File: config.mk
export PLATFORM = asap7
export DESIGN_NAME = kernel_bank_buffer_flat
export DESIGN_NICKNAME = d
export VERILOG_FILES = /design/src/rtl/kernel_bank_buffer_if.sv /design/src/rtl/kernel_bank_buffer.sv /design/src/flat_wrapper.sv
export SDC_FILE = /design/constraint.sdc
export NUM_CORES = 2
export LEC_CHECK = 0
export BUFFER_PORTS_ARGS = -buffer_cell BUFx4_ASAP7_75t_R
export CAP_MARGIN = 5
export CORE_ASPECT_RATIO = 0.8
export CORE_MARGIN = 1
export CORE_UTILIZATION = 38
export CORNER = WC
export DETAILED_ROUTE_END_ITERATION = 8
export RECOVER_POWER = 50
export SYNTH_ARGS = -nofsm -noshare
export SYNTH_HDL_FRONTEND = slang
export SYNTH_SLANG_ARGS = --single-unit
File: constraint.sdc
# times in ps, capacitances in fF
create_clock -name clk -period 10630 [get_ports clk]
set_clock_uncertainty 10 [all_clocks]
set_input_delay 1594.5 -clock clk [delete_from_list [all_inputs] [get_ports clk]]
set_output_delay 1594.5 -clock clk [all_outputs]
set_load 10 [all_outputs]
File: src/rtl/kernel_bank_buffer_if.sv
// kernel_bank_buffer_if: weight word stream handshake.
// Signals: s_valid (word valid), s_ready (sink can accept), s_data (weight word).
// master drives valid/data, slave drives ready.
interface kernel_bank_buffer_if #(
    parameter int DATA_W = 16
);
    logic              s_valid;
    logic              s_ready;
    logic [DATA_W-1:0] s_data;

    modport master (
        output s_valid,
        output s_data,
        input  s_ready
    );

    modport slave (
        input  s_valid,
        input  s_data,
        output s_ready
    );
endinterface

File: src/rtl/kernel_bank_buffer.sv
// kernel_bank_buffer: double-banked weight buffer; loads a kernel set into the
// shadow bank while the active bank is presented to the PEs, swaps on release.
// Ports: clk, rst (async, active-high), stream (slave: s_valid/s_ready/s_data),
//   flush (discard shadow), pe_release (active set done), k_valid, k_out,
//   fill_count (words in shadow), bias_out (only with KBUF_BIAS_EN).
// Option: define KBUF_BIAS_EN to append a bias word to every kernel group.
module kernel_bank_buffer #(
    parameter  int DATA_W = 16,
    parameter  int TAPS   = 9,
    parameter  int NUM_K  = 4,
`ifdef KBUF_BIAS_EN
    localparam int GRP    = TAPS + 1,
`else
    localparam int GRP    = TAPS,
`endif
    localparam int TOTAL  = NUM_K * GRP,
    localparam int CW     = $clog2(TOTAL + 1)
) (
    input  logic                          clk,
    input  logic                          rst,
    kernel_bank_buffer_if.slave           stream,
    input  logic                          flush,
    input  logic                          pe_release,
    output logic                          k_valid,
    output logic [NUM_K*TAPS*DATA_W-1:0]  k_out,
    output logic [CW-1:0]                 fill_count
`ifdef KBUF_BIAS_EN
    ,
    output logic [NUM_K*DATA_W-1:0]       bias_out
`endif
);

    localparam int NW = NUM_K * TAPS;
    localparam int IW = (NW > 1) ? $clog2(NW) : 1;

    typedef enum logic {
        FILL,
        FULL
    } state_t;

    state_t state;
    state_t state_nx;

    logic              bank_sel;
    logic              accept;
    logic              last;
    logic              swap;
    logic              wr_en;
    logic [IW-1:0]     w_ptr;
    logic [DATA_W-1:0] w_mem [2][NW];

`ifdef KBUF_BIAS_EN
    localparam int KW = (NUM_K > 1) ? $clog2(NUM_K) : 1;
    localparam int TW = $clog2(GRP);

    logic [KW-1:0]     k_idx;
    logic [TW-1:0]     t_idx;
    logic              is_bias;
    logic [DATA_W-1:0] b_mem [2][NUM_K];

    assign is_bias = (t_idx == TW'(TAPS));
`endif

    assign stream.s_ready = (state == FILL);
    assign accept = stream.s_valid & stream.s_ready;
    assign last   = accept & (fill_count == CW'(TOTAL - 1));
    // flush beats swap; a pending set waits for release only while k_valid
    assign swap   = (state == FULL) & ~flush & (~k_valid | pe_release);
    assign wr_en  = accept & ~flush;

    always_ff @(posedge clk or posedge rst) begin
        if (rst) state <= FILL;
        else     state <= state_nx;
    end

    always_comb begin
        state_nx = state;
        unique case (state)
            FILL: if (last && !flush) state_nx = FULL;
            FULL: if (flush || swap)  state_nx = FILL;
        endcase
    end

    always_ff @(posedge clk or posedge rst) begin
        if (rst) begin
            bank_sel   <= 1'b0;
            k_valid    <= 1'b0;
            fill_count <= '0;
            w_ptr      <= '0;
`ifdef KBUF_BIAS_EN
            k_idx      <= '0;
            t_idx      <= '0;
`endif
        end else begin
            // release during FILL drops the set; k_out keeps old data
            if (swap) begin
                bank_sel <= ~bank_sel;
                k_valid  <= 1'b1;
            end else if (pe_release && state == FILL) begin
                k_valid  <= 1'b0;
            end

            if (flush || swap) begin
                fill_count <= '0;
                w_ptr      <= '0;
`ifdef KBUF_BIAS_EN
                k_idx      <= '0;
                t_idx      <= '0;
`endif
            end else if (accept) begin
                fill_count <= fill_count + CW'(1);
`ifdef KBUF_BIAS_EN
                if (is_bias) begin
                    t_idx <= '0;
                    k_idx <= k_idx + KW'(1);
                end else begin
                    t_idx <= t_idx + TW'(1);
                    w_ptr <= w_ptr + IW'(1);
                end
`else
                w_ptr <= w_ptr + IW'(1);
`endif
            end
        end
    end

    // shadow bank is always the one not selected for output
    always_ff @(posedge clk or posedge rst) begin
        if (rst) begin
            for (int b = 0; b < 2; b++) begin
                for (int i = 0; i < NW; i++) w_mem[b][i] <= '0;
            end
        end else if (wr_en) begin
`ifdef KBUF_BIAS_EN
            if (!is_bias) w_mem[~bank_sel][w_ptr] <= stream.s_data;
`else
            w_mem[~bank_sel][w_ptr] <= stream.s_data;
`endif
        end
    end

    for (genvar g = 0; g < NW; g++) begin : g_kout
        assign k_out[g*DATA_W +: DATA_W] = w_mem[bank_sel][g];
    end

`ifdef KBUF_BIAS_EN
    always_ff @(posedge clk or posedge rst) begin
        if (rst) begin
            for (int b = 0; b < 2; b++) begin
                for (int i = 0; i < NUM_K; i++) b_mem[b][i] <= '0;
            end
        end else if (wr_en && is_bias) begin
            b_mem[~bank_sel][k_idx] <= stream.s_data;
        end
    end

    for (genvar g = 0; g < NUM_K; g++) begin : g_bias
        assign bias_out[g*DATA_W +: DATA_W] = b_mem[bank_sel][g];
    end
`endif

endmodule

File: src/flat_wrapper.sv
// flat-port wrapper written by rule: the top's interface ports become plain ports
module kernel_bank_buffer_flat 
#(
    parameter  int DATA_W = 16,
    parameter  int TAPS   = 9,
    parameter  int NUM_K  = 4,

    localparam int GRP    = TAPS,

    localparam int TOTAL  = NUM_K * GRP,
    localparam int CW     = $clog2(TOTAL + 1)
)
  (clk, rst, flush, pe_release, k_valid, k_out, fill_count, stream_s_valid, stream_s_data, stream_s_ready);
  kernel_bank_buffer_if #(.DATA_W(DATA_W)) stream_i ();
  input  logic clk;
  input  logic rst;
  input  logic flush;
  input  logic pe_release;
  output logic k_valid;
  output logic [NUM_K*TAPS*DATA_W-1:0] k_out;
  output logic [CW-1:0] fill_count;
  input wire logic [$bits(stream_i.s_valid)-1:0] stream_s_valid;
  input wire logic [$bits(stream_i.s_data)-1:0] stream_s_data;
  output wire logic [$bits(stream_i.s_ready)-1:0] stream_s_ready;
  assign stream_i.s_valid = stream_s_valid;
  assign stream_i.s_data = stream_s_data;
  assign stream_s_ready = stream_i.s_ready;
  kernel_bank_buffer #(.DATA_W(DATA_W), .TAPS(TAPS), .NUM_K(NUM_K)) u_core (.clk(clk), .rst(rst), .stream(stream_i), .flush(flush), .pe_release(pe_release), .k_valid(k_valid), .k_out(k_out), .fill_count(fill_count));
endmodule
==> run metrics <==
status finished with violations; violated checks capacitance limit, slew limit; Slew Limit Fails 1,241; register area share after synthesis 0.499; Ys Warns 1; class of the worst hold path reg2reg; Final HPWL DP 17,000 um; critical hold path startpoint u_core.w_mem[1146]; site row count between 150 and 200; sw power 0.0722 mW; post-route antenna net violation count 0; # IOs 605; Max Clk Rate 0.375 GHz; Num CTS Buffers 70; Clock Sinks 1,167; Antenna diodes 0; Switching Fraction 0.313; vias in the first global route approximately 56,000; hold_ws 91.0 ps; CP startpoint kind flop; die width 56.0 um; GP Congestion between 0.5 and 0.6; maximum clock path buffer count 3; Seq cells post-synth between 1,000 and 1,500; Initial Utilization 0.383; Post-CTS Setup Inserts 0; NumNets Final 7,688; setup TNS 0 ps; Worst IR Drop VDD ~0.00019 V; max cap viols 1; mapped cell area 886 um2; Routed WL 27,000 um; Slew headroom -1.28; port bufs 604; Worst EP arrival around 1100 ps; Tcrit/Tclk final 0.251; most common cell after layout, fill and taps aside OA21x2; Gate power share 0.240; kind of critical path reg2out; Pint 0.147 mW; aggregate global-route resource usage 0.123; Clk Latency, worst-skew pair 137 ps; Final setup viols 0; Clock Power Share 0.440; # resized after CTS 0; DRC violations left 0; RSZ-0062 raised after global routing no; CTS tree done; r2r setup slk 9465 ps; die height 45.2 um; Finished Layout Cells 8,203; First-pass DRT Iterations 6; grt ovf 0; hold depth 2; Final Instance Area 0.00102 mm2; final hold vios 0; Wirelength per Cell 3.29 um; R2R cell count 7; Post-DP Area around 980 um2; iteration-0 DRC count of the detailed router 1,681; first-pass GRT wire length between 30,000 and 40,000 um; vias per cell 8.17; slowest cell on the critical path BUFx2; synthesized area per cell 0.140 um2; CP max stage delay 160 ps; Leak 11,500 nW; worst slew pin tran around 730 ps; most frequent cells in the layout OA21x2 (1,697), DFFASRHQNx1 (1,167), TIEHIx1 (1,167); worst path required time about 9000 ps; area leader, netlist DFFASRHQNx1; clk root buf BUFx16f; worst r2r dst u_core.w_mem[166]; CP Cell Sequence BUFx5 -> BUFx6f -> BUFx2 -> BUFx6f -> OA21x2 -> BUFx4; Hold Path End u_core.w_mem[1146]; area share of the largest cell type after synthesis 0.499; FF-to-FF Start u_core.bank_sel; DIE AREA between 0.002 and 0.003 mm2; Worst Setup End Kind primary output; fin crit period 2667 ps; Top cell by count, worst path BUFx6f; Hold-fix buffers, CTS 0; Core Footprint 0.00232 mm2; H-tree levels 3; crit-path max FO 110; Reg power frac 0.319; clock edge transition at the registers on the reported setup and hold paths 24 ps; Syn Inst Count 6,347; area grow syn2layout 14.6%; share of cells above drive strength 1 0.339; Power per Cell Area 227 mW/mm2; synth top area cells DFFASRHQNx1 (50%), OA21x2 (20%), NAND2x1 (6.2%); largest net degree at the start of global routing 111; routed vias 67,000; Placed Cells 8,072; Yosys cell types 30
worst max-delay path by stage:
stage | from | to | depth (start not counted)
detailed placement | u_core.bank_sel | k_out[390] | 6
global placement | u_core.bank_sel | k_out[384] | 6
CTS | u_core.bank_sel | k_out[390] | 6
finish | u_core.bank_sel | k_out[390] | 6
global route | rst | u_core.w_mem[518] | 5
floorplan | rst | u_core.bank_sel | 1
sequential cells by signal, indices dropped and copies added, names as in the netlist:
name,flops
u_core.fill_count,6
u_core.k_valid,1
u_core.w_ptr,6
u_core.w_mem,1152
u_core.state,1
u_core.bank_sel,1
metal layers:
layer  GRT usage  wire (um)
M2         0.311      10200
M3         0.233      12600
M4        0.0461       3600
M5        0.0166        557
M6             0          3
M7             0          0
cell usage after synthesis, drive strengths merged:
master and number:
OA211 2, AO21 215, AO32 1, NAND2 631, AND4 8, NOR2 8, AOI22 1, OR2 2
OR5 4, AOI21 32, DFFASRHQN 1167, INV 913, AND5 2, AND2 57, TIEHI 1, XNOR2 3
BUF 640, OA31 1, OAI21 195, OR3 314, AND3 42, NAND3 3, OA21 1697, OR4 408
critical path: cells and delay by family, from the launching register on:
| kind | cells | cell delay [ps] |
|---|---|---|
| AOI/OAI and AO/OA | 1 | 78 |
| DFF | 1 | 144 |
| buffers and inverters | 5 | 571 |
final cells by class:
type,count,area [um2]
tie,1167,51.0
timing repair buffer,722,72.8
tap,479,14.0
multi-input combinational,3626,356
sequential,1167,442
clock inverter,20,2.92
fill,11400,1300
clock buffer,109,37.1
inverter,913,40.0
through the flow:
step | power [mW] | utilization | setup WS [ps]
after floorplan | 0.122 | - | 3254
after global placement | 0.131 | 0.422 | 8167
after detailed placement | 0.131 | 0.422 | 8165
after CTS | 0.231 | 0.439 | 7997
after global routing | 0.236 | 0.439 | 7878
final | 0.231 | 0.439 | 7963
power groups by stage:
stage / logic, mW / registers (mW) / clock network (mW)
after floorplan: 0.0447 / 0.0778 / 0
after global placement: 0.0554 / 0.0751 / 0
after detailed placement: 0.0555 / 0.0752 / 0
after CTS: 0.0556 / 0.0737 / 0.102
after global routing: 0.0572 / 0.0738 / 0.105
final: 0.0554 / 0.0737 / 0.102
cells by family (layout without fill, tap and decap cells):
family / after synthesis / in the layout / synth area share
AOI/OAI and AO/OA: 2144 / 2144 / 0.247
xor gates and xnor gates: 3 / 3 / 0.000543
buffers and inverters: 1553 / 1764 / 0.0997
DFF: 1167 / 1167 / 0.499
other: 1 / 1167 / 0.0000493
and+or+nand+nor: 1479 / 1479 / 0.153
(Power assumes the default switching activity.)
